==> src/rtl/pycoram_channel_sum_engine.sv <==
// Pops range commands from a thread channel and either sums or clears a CoRAM range.
// Pushes one response word back per command.
module pycoram_channel_sum_engine #(
  parameter int CORAM_ADDR_LEN   = 10,
  parameter int CORAM_DATA_WIDTH = 32,
  parameter int CHANNEL_WIDTH    = 64
) (
  input  logic                        CLK,
  input  logic                        RST,
  input  logic [CHANNEL_WIDTH-1:0]    din,
  input  logic                        din_rdy,
  output logic                        din_en,
  output logic [CHANNEL_WIDTH-1:0]    dout,
  input  logic                        dout_rdy,
  output logic                        dout_en,
  output logic [CORAM_ADDR_LEN-1:0]   mem_addr,
  output logic                        mem_wen,
  output logic [CORAM_DATA_WIDTH-1:0] mem_din,
  input  logic [CORAM_DATA_WIDTH-1:0] mem_dout,
  output logic                        busy
);

  typedef enum logic [1:0] {IDLE, ISSUE, DRAIN, RESP} state_t;

  state_t                      state_q, state_d;
  logic [CORAM_ADDR_LEN-1:0]   cur_addr_q, cur_addr_d;
  logic [15:0]                 remaining_q, remaining_d;
  logic [15:0]                 done_cnt_q, done_cnt_d;
  logic                        op_q, op_d;
  logic                        rd_valid_q, rd_valid_d;
  logic [CHANNEL_WIDTH-1:0]    acc_q, acc_d;
  logic [CHANNEL_WIDTH-1:0]    dout_q, dout_d;

  // Only the address, length and op fields of the command word are decoded.
  logic unused_din;
  assign unused_din = ^din;

  always_comb begin
    state_d     = state_q;
    cur_addr_d  = cur_addr_q;
    remaining_d = remaining_q;
    done_cnt_d  = done_cnt_q;
    op_d        = op_q;
    rd_valid_d  = 1'b0;
    dout_d      = dout_q;
    acc_d       = rd_valid_q ? acc_q + CHANNEL_WIDTH'(mem_dout) : acc_q;
    din_en      = 1'b0;
    dout_en     = 1'b0;
    mem_addr    = '0;
    mem_wen     = 1'b0;
    mem_din     = '0;
    busy        = (state_q != IDLE);

    case (state_q)
      IDLE: begin
        if (din_rdy) begin
          din_en      = 1'b1;
          cur_addr_d  = din[CORAM_ADDR_LEN-1:0];
          remaining_d = din[47:32];
          op_d        = din[63];
          acc_d       = '0;
          done_cnt_d  = '0;
          if (din[47:32] == 16'd0) begin
            state_d = RESP;
            dout_d  = '0;
          end else begin
            state_d = ISSUE;
          end
        end
      end
      ISSUE: begin
        mem_addr    = cur_addr_q;
        cur_addr_d  = cur_addr_q + 1'b1;
        remaining_d = remaining_q - 1'b1;
        if (op_q) begin
          mem_wen    = 1'b1;
          done_cnt_d = done_cnt_q + 1'b1;
        end else begin
          rd_valid_d = 1'b1;
        end
        if (remaining_q == 16'd1) state_d = DRAIN;
      end
      DRAIN: begin
        // The final read word lands this cycle, so the response takes the
        // next accumulator value rather than the registered one.
        state_d = RESP;
        dout_d  = op_q ? CHANNEL_WIDTH'(done_cnt_q) : acc_d;
      end
      RESP: begin
        if (dout_rdy) begin
          dout_en = 1'b1;
          state_d = IDLE;
        end
      end
      default: state_d = IDLE;
    endcase
  end

  always_ff @(posedge CLK) begin
    if (RST) begin
      state_q     <= IDLE;
      cur_addr_q  <= '0;
      remaining_q <= '0;
      done_cnt_q  <= '0;
      op_q        <= 1'b0;
      rd_valid_q  <= 1'b0;
      acc_q       <= '0;
      dout_q      <= '0;
    end else begin
      state_q     <= state_d;
      cur_addr_q  <= cur_addr_d;
      remaining_q <= remaining_d;
      done_cnt_q  <= done_cnt_d;
      op_q        <= op_d;
      rd_valid_q  <= rd_valid_d;
      acc_q       <= acc_d;
      dout_q      <= dout_d;
    end
  end

  assign dout = dout_q;

endmodule

==> config.mk <==
export PLATFORM = asap7
export DESIGN_NAME = pycoram_channel_sum_engine
export DESIGN_NICKNAME = d
export VERILOG_FILES = /design/src/rtl/pycoram_channel_sum_engine.sv
export SDC_FILE = /design/constraint.sdc
export NUM_CORES = 1
export LEC_CHECK = 0
export ABC_AREA = 1
export BUFFER_PORTS_ARGS = -buffer_cell BUFx2_ASAP7_75t_R
export CAP_MARGIN = 0
export CORE_MARGIN = 1
export CORE_UTILIZATION = 48
export CORNER = WC
export CTS_BUF_LIST = BUFx8_ASAP7_75t_R BUFx16f_ASAP7_75t_R
export DETAILED_ROUTE_END_ITERATION = 8
export PLACE_DENSITY = 0.7
export SLEW_MARGIN = 20
export SYNTH_ARGS = -nofsm -noshare
export SYNTH_HDL_FRONTEND = slang
export SYNTH_SLANG_ARGS = --single-unit
==> constraint.sdc <==
# times in ps, capacitances in fF
create_clock -name CLK -period 710 [get_ports CLK]
set_input_delay 71 -clock CLK [delete_from_list [all_inputs] [get_ports CLK]]
set_output_delay 71 -clock CLK [all_outputs]
set_load 0.5 [all_outputs]
# Word level (Yosys, flattened, before mapping)
# Cells that the tools add are included.
[classes] addsub=4 n_eq_ne=9 mux=27 n_bitwise=1 n_reduce_logical=11
[op_table] operator="$mux 64" count=6
[op_table] operator="$pmux 64 s2" count=1
[op_table] operator="$add 64x32->64" count=1
[op_table] operator="$pmux 16 s2" count=2
[op_table] operator="$mux 16" count=3
[op_table] operator="$mux 10" count=2
[op_table] operator="$pmux 10 s2" count=1
[op_table] operator="$add 16x1->16 const B" count=1
[op_table] operator="$eq 16x1->1 const B" count=1
[op_table] operator="$logic_not 16->1" count=1
[op_table] operator="$sub 16x1->16 const B" count=1
[op_table] operator="$add 10x1->10 const B" count=1
[op_table] operator="$ne 2x2->1 const B" count=5
[op_table] operator="$reduce_and 3->1" count=3
[op_table] operator="$mux 2" count=4
[op_table] operator="$pmux 2 s4" count=1
[op_table] operator="$mux 1" count=7
[op_table] operator="$reduce_bool 2->1" count=3
[op_table] operator="$eq 2x2->1 const B" count=2
[op_table] operator="$reduce_and 2->1" count=2
[op_table] operator="$eq 2x1->1 const B" count=1
[op_table] operator="$logic_not 2->1" count=1
[op_table] operator="$reduce_or 2->1" count=1
[op_table] operator="$not 1->1" count=1
[word_totals] regBits=174 out_inout_bits=110 elab_cells=60

# Depth between registers and ports, before layout
# Gate-level depths: netlist of run 1.
[logic_depth] ltp_word=4 depth_mapped=14 ltp_nobuf=14

# Least setup slack after synthesis of run 1
# No wires, ideal clock.
[synth_path] path_type="register -> register" startpoint="register acc_q[0]" endpoint="register dout_q[24] (netlist: dout[24])" t_arrival_ps=483.1 slack_ps=197.0 path_stages_with_launch=13 path_buffers=0 synth_period_minus_slack_ps=513.0 cell_sequence="DFFHQNx1 NOR2x1 FAx1 AOI21x1 INVx1 AOI21x1 NAND2x1 AO21x2 AOI21x1 XNOR2x2 OAI21x1 NAND2x1 AOI21x1"
[synth_via] elab_chain_cells=4
[synth_rtl] element="start, declared" line_no="31" rtl="logic [CHANNEL_WIDTH-1:0] acc_q, acc_d;"
[synth_rtl] element="start signal, assigned" line_no="107" rtl="acc_q <= '0;"
[synth_rtl] element="start signal, assigned" line_no="116" rtl="acc_q <= acc_d;"
[synth_rtl] element="$add 64x32->64" line_no="46" rtl="acc_d = rd_valid_q ? acc_q + CHANNEL_WIDTH'(mem_dout) : acc_q;"
[synth_rtl] element="$mux 64" line_no="46"
[synth_rtl] element="$mux 64" line_no="87" rtl="dout_d = op_q ? CHANNEL_WIDTH'(done_cnt_q) : acc_d;"
[synth_rtl] element="$pmux 64 s2" line_no="54" rtl="case (state_q)"
[synth_rtl] element="end signal, assigned" line_no="117" rtl="dout_q <= dout_d;"
[synth_rtl] element="end, declared" line_no="32" rtl="logic [CHANNEL_WIDTH-1:0] dout_q, dout_d;"
# Every way passes these cells.
# A chain may end at the register's enable or synchronous reset.

# Worst setup path in the final report of run 1
[layout_path] startpoint="register state_q[0]" endpoint="output port mem_addr[9]"
[layout_via] elab_chain_cells=2
[layout_rtl] element="start, declared" line_no="25" rtl="state_t state_q, state_d;"
[layout_rtl] element="start signal, assigned" line_no="110" rtl="state_q <= state_d;"
[layout_rtl] element="$eq 2x1->1" line_no="54"
[layout_rtl] element="$mux 10" line_no="54"
[layout_rtl] element="end, declared" line_no="16" rtl="output logic [CORAM_ADDR_LEN-1:0] mem_addr,"
# Every way passes these cells.

==> results of run 1 <==
synth_stat cells, types with 3 or more instances:
| master | count | area [um2] |
|---|---|---|
| INVx1 | 307 | 13.4 |
| XOR2x1 | 3 | 0.525 |
| AO21x1 | 58 | 5.07 |
| NAND2x1 | 127 | 11.1 |
| AOI211x1 | 13 | 2.27 |
| AOI21x1 | 182 | 21.2 |
| AOI221x1 | 6 | 1.22 |
| NOR2x2 | 12 | 1.75 |
| NAND2x2 | 13 | 1.90 |
| OR3x1 | 24 | 2.10 |
| NOR2x1 | 155 | 13.6 |
| XOR2x2 | 36 | 5.77 |
| BUFx2 | 99 | 7.22 |
| AOI22x1 | 3 | 0.437 |
| OA21x2 | 80 | 8.16 |
| XNOR2x1 | 4 | 0.700 |
| INVx3 | 4 | 0.292 |
| NAND3x1 | 8 | 1.28 |
| XNOR2x2 | 25 | 4.01 |
| AND3x1 | 63 | 5.51 |
| AO32x1 | 5 | 0.583 |
| BUFx3 | 4 | 0.350 |
| AND5x1 | 4 | 0.467 |
| OR4x1 | 11 | 1.12 |
| AND2x2 | 103 | 9.01 |
| OAI21x1 | 193 | 22.5 |
| BUFx5 | 3 | 0.350 |
| DFFHQNx1 | 174 | 50.7 |
| OA211x2 | 12 | 1.40 |
| AND4x1 | 13 | 1.33 |
| INVx2 | 12 | 0.700 |
| AND2x4 | 4 | 0.583 |
| NOR3x1 | 11 | 1.76 |
cell usage in the layout, fill, tap and decap left out, types with 3 or more instances in the layout:
cell type and count:
AOI211x1 13, BUFx6f 4, OA211x2 12, BUFx3 3, INVx1 306, NOR2x2 12, AND5x1 4, AO21x1 57
OR3x1 24, AO21x2 3, XNOR2x2 25, NAND2x1 127, AND2x4 4, AND3x1 63, AO32x1 5, AND4x1 13
OR4x1 11, DFFHQNx1 173, INVx3 4, XOR2x1 3, NAND3x1 8, AOI22x1 3, INVx2 13, XNOR2x1 4
INVx6 3, OA21x2 80, NOR3x1 11, AOI21x1 182, BUFx2 158, TIELOx1 32, BUFx16f 20, XOR2x2 36
AOI221x1 6, NAND2x2 13, OAI21x1 193, AND2x2 103, NOR2x1 155
through the flow:
stage / worst slack, ps / hold slack, ps / utilization (%) / cells / instance area, um2
after floorplan: 197 / 82.2 / - / 1818 / 202
after global placement: 119 / 85.3 / 50.8 / 2020 / 210
after global routing: 76.6 / 3.67 / 53.1 / 2058 / 219
final: 105 / 8.91 / 53.1 / 2058 / 219
after detailed placement: 113 / 85.8 / 50.8 / 2020 / 210
after CTS: 100 / 0.829 / 53.1 / 2058 / 219
metal layers:
layer	share of wire [%]	global-route usage (%)	up-vias
M7	0	0	-
M5	2.4	2.34	0
M1	-	-	5891
M3	51	22.7	737
M6	0	0	0
M4	9.1	3.61	131
M2	38	23.8	7961
power by group:
| part | leakage [nW] | switching [W] | internal (W) |
|---|---|---|---|
| Clock | 169 | 0.000110 | 0.000168 |
| Sequential | 447 | 0.00000823 | 0.000243 |
| Combinational | 2190 | 0.0000928 | 0.0000555 |
flip-flops by register name, indices dropped and copies added, names as in the netlist:
| name | count |
|---|---|
| acc_q | 64 |
| cur_addr_q | 10 |
| done_cnt_q | 16 |
| dout | 64 |
| op_q | 1 |
| rd_valid_q | 1 |
| remaining_q | 16 |
| state_q | 2 |
critical path, stage by stage (launching register included):
cell and delay, ps:
DFFHQNx1 90, BUFx2 78, NOR2x1 69, INVx1 82, NOR2x1 51, BUFx2 42
kinds of logic (layout without fill, tap and decap cells):
| logic type | Yosys count | after routing |
|---|---|---|
| xor gates and xnor gates | 68 | 68 |
| and+or+nand+nor | 551 | 551 |
| other | 1 | 32 |
| buffers and inverters | 432 | 522 |
| AOI/OAI and AO/OA | 558 | 558 |
| DFF | 174 | 174 |
| adders and majority gates | 3 | 3 |
final cells by class:
type,count,area share (%)
tie cells,32,0.638
well taps,150,1.99
inverters,323,6.59
multi-input cells,1180,57.9
clock inverters,10,0.977
flip-flops and latches,174,23.1
repair buffers,167,5.73
clock buffers,22,3.08
worst paths after layout:
kind / start / slack, ps / endpoint / cells past startpoint
setup / recovery: state_q[0] / 105 / mem_addr[9] / 5
hold / removal: din[46] / 9 / remaining_q[14] / 4
setup reg to reg: acc_q[1] / 106 / dout[42] / 12
hold reg to reg: done_cnt_q[1] / 86 / done_cnt_q[1] / 1
==> metrics.txt, run 1 <==
run status complete, no violations; first-pass GRT wire length around 7 mm; Final period util between 80% and 90%; TritonCTS buffer count 17; post-synthesis compound-gate area fraction a little under a third; Final min period just over 600 ps; die width approximately 22 um; area grow syn2layout 9.41%; PortBufs 140; Mapped Cells around 1800; largest net degree at the start of global routing between 50 and 60; max-slew violations 0; Final Total Pwr between 0.0006 and 0.0007 W; post-DR vias/cell 7.15; Die ar. around 500 um2; worst skew pair latency about 120 ps; CTS tree built; DRC viols 0; YS warnings 1; unrepaired setup endpoints after global routing false; die span in y 22.4 um; CP Capture Type output port; vias in the first global route 13700; total wire length 4.45 mm; Slew headroom a little under a fifth; fin nets between 1500 and 2000; core area ~410 um2; Slew @ Worst Pin about 260 ps; routed length per instance 2.16 um; hold crit path type input pin to flip-flop; Clock Tree Buf Depth 2; Post-CTS Resized 0; CP arrival ~530 ps; Fillers 2228; GRT Residual Overflow 0; Worst Setup Path Type flip-flop to output port; Root Driver BUFx8; Ports 210; Antenna Violating Nets Remaining 0; Starting Density about half; Post-Syn Area 201 um2; sequential element share of the synthesized area between 20% and 30%; M4 WL approximately 410 um; Max Cap Viol 0; DR WL M3 about 2.3 mm; startpoint types flip-flop; Syn Area/Cell 0.112 um2; Setup Fix Bufs, Post-CTS 0; GRT Overall Usage a little over a tenth; Yosys reg bits approximately 170; CP max FO 15; fmax between 1.5 and 2 GHz; Initial DRC Count between 200 and 300; drt pass-1 iters 5; Reg clk slew, reported paths ~23 ps; Setup Skew around 12 ps; asr flop ratio synth 0%; FP Rows between 70 and 80; # diodes 0; XOR/XNOR Fraction of Synth Area roughly 5.5%; # setup viols final 0; post-synthesis simple-gate area fraction between 20% and 30%; pwr dens ~3100 mW/mm2; DR vias between 10000 and 15000; Final GP Congestion around 0.6; hold-fix buffers at CTS 6; maximum VDD drop approximately 1700 uV; CTS sink count between 150 and 200; largest family of logic cells by synthesized area compound AO/OA/AOI/OAI gates; Cell variety after synth 44; adder-cell area share of the yosys netlist 0.233%; htree depth 4; M2 wire length approximately 1.7 mm; Reg area 50.8 um2; area of the multi-input gates 127 um2; final hold violations 0; fraction of layout instances using a drive strength above 1 26.8%; required time worst endpoint approximately 640 ps; ys flop type DFFHQNx1; Leakage Power roughly 2800 nW; final setup TNS 0 ps; Detailed Place HPWL 3.64 mm
No activity file was read; power rests on OpenSTA's default activity.
==> inputs of run 2 (changes only) <==
CELL_PAD_IN_SITES_DETAIL_PLACEMENT = 1   (was default)
CELL_PAD_IN_SITES_GLOBAL_PLACEMENT = 1   (was default)
CORE_MARGIN = default   (was 1)
CORE_UTILIZATION = 46   (was 48)
PLACE_DENSITY = default   (was 0.7)
PLACE_DENSITY_LB_ADDON = 0.1   (was default)
==> run 2 against run 1 <==
Sequential share of layout area grew 0.15 points. Hold slack lost 4.8 ps. Sequential power is essentially flat. Clock-buffer cell count grew 1. Power shrank 2.9%. Flip-flop and latch count is the same. Non-clock buffer count shrank 2. Core utilization shrank 2.8 points. Setup slack gained 6.7 ps. First-iteration DRC count shrank 30%. Register-to-register slack gained 6 ps.
==> metrics.txt, run 2 (synthesis gave the netlist of run 1 again) <==
run status complete, no violations; CTS tree built; Starting Density 46.3% (-2.2 points); CP max-delay cell DFFHQNx1; Final period util 84.3% (-0.94 points); Final Total Pwr 0.000661 W (-2.9%); post-route cell area 218 um2 (-0.66%); htree depth 4 (unchanged); largest net degree at the start of global routing 63 (+11%); Final GP Congestion 0.606 (+0.98%); die width 22.9 um (+2.0%); fraction of layout instances using a drive strength above 1 26.6% (-0.17 points); drt pass-1 iters 4 (-1); PortBufs 140 (unchanged); Slew headroom 22.6% (+3.5 points); CP arrival 696 ps (+162 ps); area of the multi-input gates 127 um2 (unchanged); unrepaired setup endpoints after global routing false; first-pass GRT wire length 7.96 mm (+15%); M2 wire length 1.97 mm (+18%); Setup Skew 20.0 ps (+7.53 ps); CP Capture Type flip-flop; Die ar. 523 um2 (+4.0%); area grow syn2layout 8.69%; Setup Fix Bufs, Post-CTS 0 (unchanged); Area after DPL 210 um2 (-0.10%); vias in the first global route 14500 (+6.2%); required time worst endpoint 808 ps (+169 ps); commonest cells after routing, fill and taps aside INVx1, OAI21x1, AOI21x1, DFFHQNx1; commonest non-fill, non-tap cell in the layout INVx1; Leakage Power 2780 nW (-0.81%); Worst Setup Path Type flip-flop to flip-flop; Slew @ Worst Pin 248 ps (-11.0 ps); critical path cell sequence INVx3 -> OR3x1 -> AND2x2 -> INVx1 -> OA21x2 -> AO21x1 -> AND2x2; fmax 1.67 GHz (+1.1%); Worst path max stage delay 135 ps (+45 ps); Final min period 598 ps (-6.66 ps); pwr dens 3030 mW/mm2 (-2.2%); Initial DRC Count 182 (-30%); CTS sink count 174 (unchanged); Root Driver BUFx8; max-slew violations 0 (unchanged); maximum VDD drop 2020 uV (+20%); Reg area 50.8 um2 (unchanged); routed length per instance 2.52 um (+17%); DR vias 15000 (+2.0%); M4 WL 294 um (-27%); Post-CTS Resized 0 (unchanged); # diodes 0 (unchanged); Detailed Place HPWL 4.21 mm (+16%); fin nets 1994 (-0.10%); startpoint types flip-flop; core area 433 um2 (+4.8%); Ports 210 (unchanged); Antenna Violating Nets Remaining 0 (unchanged); final hold violations 0 (unchanged); DR WL M3 2.81 mm (+24%); Max Cap Viol 0 (unchanged); Clock Tree Buf Depth 2 (unchanged); DRC viols 0 (unchanged); total wire length 5.19 mm (+17%); TritonCTS buffer count 17 (unchanged); GRT Overall Usage 12.1% (+1.3 points); most frequent CP cell AND2x2; CP max FO 16 (+1); die span in y 22.9 um (+2.0%); post-DR vias/cell 7.29 (+1.9%); # setup viols final 0 (unchanged); worst skew pair latency 129 ps (+8 ps); Reg clk slew, reported paths 21 ps (-2 ps); hold crit path type input pin to flip-flop; final setup TNS 0 ps (unchanged); FP Rows 77 (+2.7%); Fillers 3212 (+44%); GRT Residual Overflow 0 (unchanged)
[run 2: cell types whose count changed in the layout (fill, tap and decap cells not counted), moves of 2 or more]
cell and change:
BUFx8 +4, BUFx16f -3, BUFx2 -3, INVx6 -3
CKINVDCx8 -2, INVx3 +2
[run 2: timing repair]
| action | 4_1_cts | 5_1_grt |
|---|---|---|
| hold buffers | 5 | 1 |
| hold endpoints to repair | 5 | 3 |
| endpoints found under the setup margin | 0 | 0 |
[run 2: area by class of cell]
class,instances,share of cell area (%)
clock inverters,8,0.381
flip-flops and latches,174,23.3
multi-input cells,1180,58.2
repair buffers,165,5.78
clock buffers,23,2.98
well taps,154,2.06
inverters,323,6.64
tie cells,32,0.642
[run 2: critical path: cells and delay by family (launching register included)]
kind            cells  cell delay (ps)
buf+inv             2              171
compound gates      2               89
simple gates        3              175
flops               1              135
[run 2: metal layers]
layer,vias up,share of wire (%),global-route usage [%]
M5,0,2.2,2.61
M3,576,54,27.3
M7,-,0,0
M6,0,0,0
M2,8403,38,25.5
M1,5891,-,-
M4,139,5.7,3.02
[run 2: final timing paths]
path	start	to	slack, ps	cells past startpoint
min	din[46]	remaining_q[14]	4	4
max	state_q[0]	remaining_q[7]	112	7
max reg2reg	state_q[0]	remaining_q[7]	112	7
min reg2reg	done_cnt_q[1]	done_cnt_q[1]	86	1
[run 2: metrics by stage]
step,hold WS [ps],util [%],std cells,worst slack [ps]
3_3_place_gp,84.7,48.4,2020,107
6_report,4.12,50.3,2059,112
4_1_cts,0.110,50.2,2056,101
5_1_grt,4.21,50.3,2059,80.8
3_5_place_dp,86.7,48.4,2020,103
2_1_floorplan,82.2,-,1818,197
[run 2: power by group]
group | total [W] | switching (W) | internal (W) | leakage (nW)
Combinational | 0.000152 | 0.0000949 | 0.0000554 | 2190
Sequential | 0.000252 | 0.00000873 | 0.000243 | 447
Clock | 0.000256 | 0.0000993 | 0.000157 | 149
Total | 0.000661 | 0.000203 | 0.000455 | 2780
==> inputs of run 3 (changes only) <==
clock period = 560 ps   (was 710 ps; I/O delays follow)
==> run 3 against run 2 <==
Sequential power up 26%. Critical endpoint is now dout[24]. Register-to-register slack lost 110 ps. Maximum frequency rose by 7.4%. First-iteration DRC count grew 20%. Critical path type unchanged. Global-route usage increased by 0.093 points. Combinational power rose by 34%. Flip-flop and latch count stayed put. Final cell count is 3.5% higher. Core utilization grew 1.3 points. Clock power up 23%. Largest cell class unchanged.
==> metrics.txt, run 3 (synthesis gave the netlist of run 1 again) <==
run status complete, no violations; Area after DPL 213 um2 (+1.6%); CTS sink count 174 (unchanged); routed length per instance 2.46 um (-2.3%); pre-CTS setup slack 1.13 ps (-102 ps); final hold slack 6.10 ps (+1.99 ps); die span in y 22.9 um (unchanged); DR vias 15300 (+2.0%); Clock Tree Buf Depth 2 (unchanged); largest net degree at the start of global routing 63 (unchanged); Fillers 3232 (+0.62%); Slew @ Worst Pin 247 ps (-0.388 ps); final setup TNS 0 ps (unchanged); CP max FO 4 (-12); post-route cell area 223 um2 (+2.5%); Root Driver BUFx8; drt pass-1 iters 3 (-1); Reg clk slew, reported paths 20 ps (about the same); Worst path max stage delay 102 ps (-33 ps); crit path buf inv count 2 (unchanged); Detailed Place HPWL 4.28 mm (+1.6%); Antenna Violating Nets Remaining 0 (unchanged); Ports 210 (unchanged); Starting Density 46.3% (unchanged); vias in the first global route 14700 (+1.1%); GRT Residual Overflow 0 (unchanged); FP Rows 77 (unchanged); hold crit path type input pin to flip-flop; PortBufs 140 (unchanged); startpoint types flip-flop; Worst Setup Path Type flip-flop to flip-flop; # setup viols final 0 (unchanged); worst skew pair latency 121 ps (-8 ps); max-slew violations 0 (unchanged); fin worst setup slack 3.10 ps (-109 ps); first-pass GRT wire length 8.02 mm (+0.77%); commonest non-fill, non-tap cell in the layout INVx1; Slew headroom 22.8% (+0.12 points); total wire length 5.24 mm (+1.1%); Die ar. 523 um2 (unchanged); CP arrival 648 ps (-48 ps); fmax 1.80 GHz (+7.4%); DRC viols 0 (unchanged); GRT Overall Usage 12.2% (+0.093 points); Max Cap Viol 0 (unchanged); delay-heaviest family, CP compound AO/OA/AOI/OAI gates; CP Capture Type flip-flop; Leakage Power 2900 nW (+4.4%); post-DR vias/cell 7.18 (-1.5%); pwr dens 3740 mW/mm2 (+23%); fin nets 2065 (+3.6%); maximum VDD drop 2360 uV (+17%); Final GP Congestion 0.588 (-2.9%); CTS tree built; core area 433 um2 (unchanged); area grow syn2layout 11.4%; critical path cell sequence XNOR2x1 -> NAND2x2 -> INVx3 -> AND2x4 -> INVx2 -> OAI21x1 -> NOR2x2 -> AOI21x1 -> XNOR2x2 -> OAI21x1 -> NAND2x1 -> AOI21x1; M4 WL 300 um (+2.0%); die width 22.9 um (unchanged); Final period util 99.4% (+15 points); TritonCTS buffer count 17 (unchanged); final hold violations 0 (unchanged); M2 wire length 1.99 mm (+1.1%); Initial DRC Count 219 (+20%); fraction of layout instances using a drive strength above 1 29.5% (+2.9 points); CP max-delay cell DFFHQNx1; commonest cells after routing, fill and taps aside INVx1, BUFx2, OAI21x1, AOI21x1, DFFHQNx1; # diodes 0 (unchanged); unrepaired setup endpoints after global routing true; Setup Skew 11.2 ps (-8.81 ps); Final min period 557 ps (-41.3 ps); DR WL M3 2.81 mm (+0.11%); Final Util 51.6% (+1.3 points); htree depth 4 (unchanged); required time worst endpoint 651 ps (-157 ps)
-- run 3: cell types whose count changed in the layout (fill, tap and decap cells not counted), moves of 2 or more --
cell     delta
BUFx2      +59
BUFx3      +10
BUFx6f      +4
BUFx8       -2
INVx2       +3
NAND2x1     -3
NAND2x2     +3
-- run 3: final timing paths --
path	end	slack [ps]	from	depth (start not counted)
worst max-delay path	dout[24]	3	acc_q[22]	12
worst min-delay path	state_q[1]	6	dout_rdy	4
worst max register to register	dout[24]	3	acc_q[22]	12
worst min register to register	done_cnt_q[1]	85	done_cnt_q[1]	1
-- run 3: worst reg2reg max path, stage by stage (launching register included) --
cell and delay (ps):
DFFHQNx1 102, XNOR2x1 62, NAND2x2 34, INVx3 22, AND2x4 33, INVx2 11, OAI21x1 41, NOR2x2 35
AOI21x1 53, XNOR2x2 70, OAI21x1 26, NAND2x1 24, AOI21x1 19
-- run 3: final cells by class --
| type | instances | area, um2 | share of cell area, % |
|---|---|---|---|
| Multi-Input combinational cell | 1180 | 127 | 56.9 |
| Sequential cell | 174 | 50.8 | 22.7 |
| Timing Repair Buffer | 236 | 18.0 | 8.07 |
| Inverter | 323 | 14.5 | 6.48 |
| Clock buffer | 21 | 6.15 | 2.75 |
| Tap cell | 154 | 4.49 | 2.01 |
| Tie cell | 32 | 1.40 | 0.626 |
| Clock inverter | 11 | 0.977 | 0.437 |
-- run 3: timing repair --
action                                  4_1_cts  5_1_grt
hold endpoints to repair                     20        2
gates resized for setup                       0        9
setup buffers                                 0       22
hold buffers                                 13        2
pin swaps                                     1       28
endpoints found under the setup margin        1       36
-- run 3: metal layers --
layer / part of all wire, % / GRT usage [%]
M7: 0 / 0
M4: 5.7 / 2.98
M6: 0 / 0
M5: 2.7 / 2.94
M2: 38 / 26.1
M3: 54 / 27.0
-- run 3: per-stage QoR --
stage | power (W) | cells
after global routing | 0.000862 | 2131
after CTS | 0.000839 | 2107
final | 0.000837 | 2131
after detailed placement | 0.000526 | 2062
after global placement | 0.000524 | 2062
after floorplan | 0.000495 | 1818
-- run 3: power breakdown --
| group | internal [W] | switching [W] |
|---|---|---|
| clock network | 0.000189 | 0.000126 |
| registers | 0.000308 | 0.00000921 |
| logic | 0.0000756 | 0.000125 |
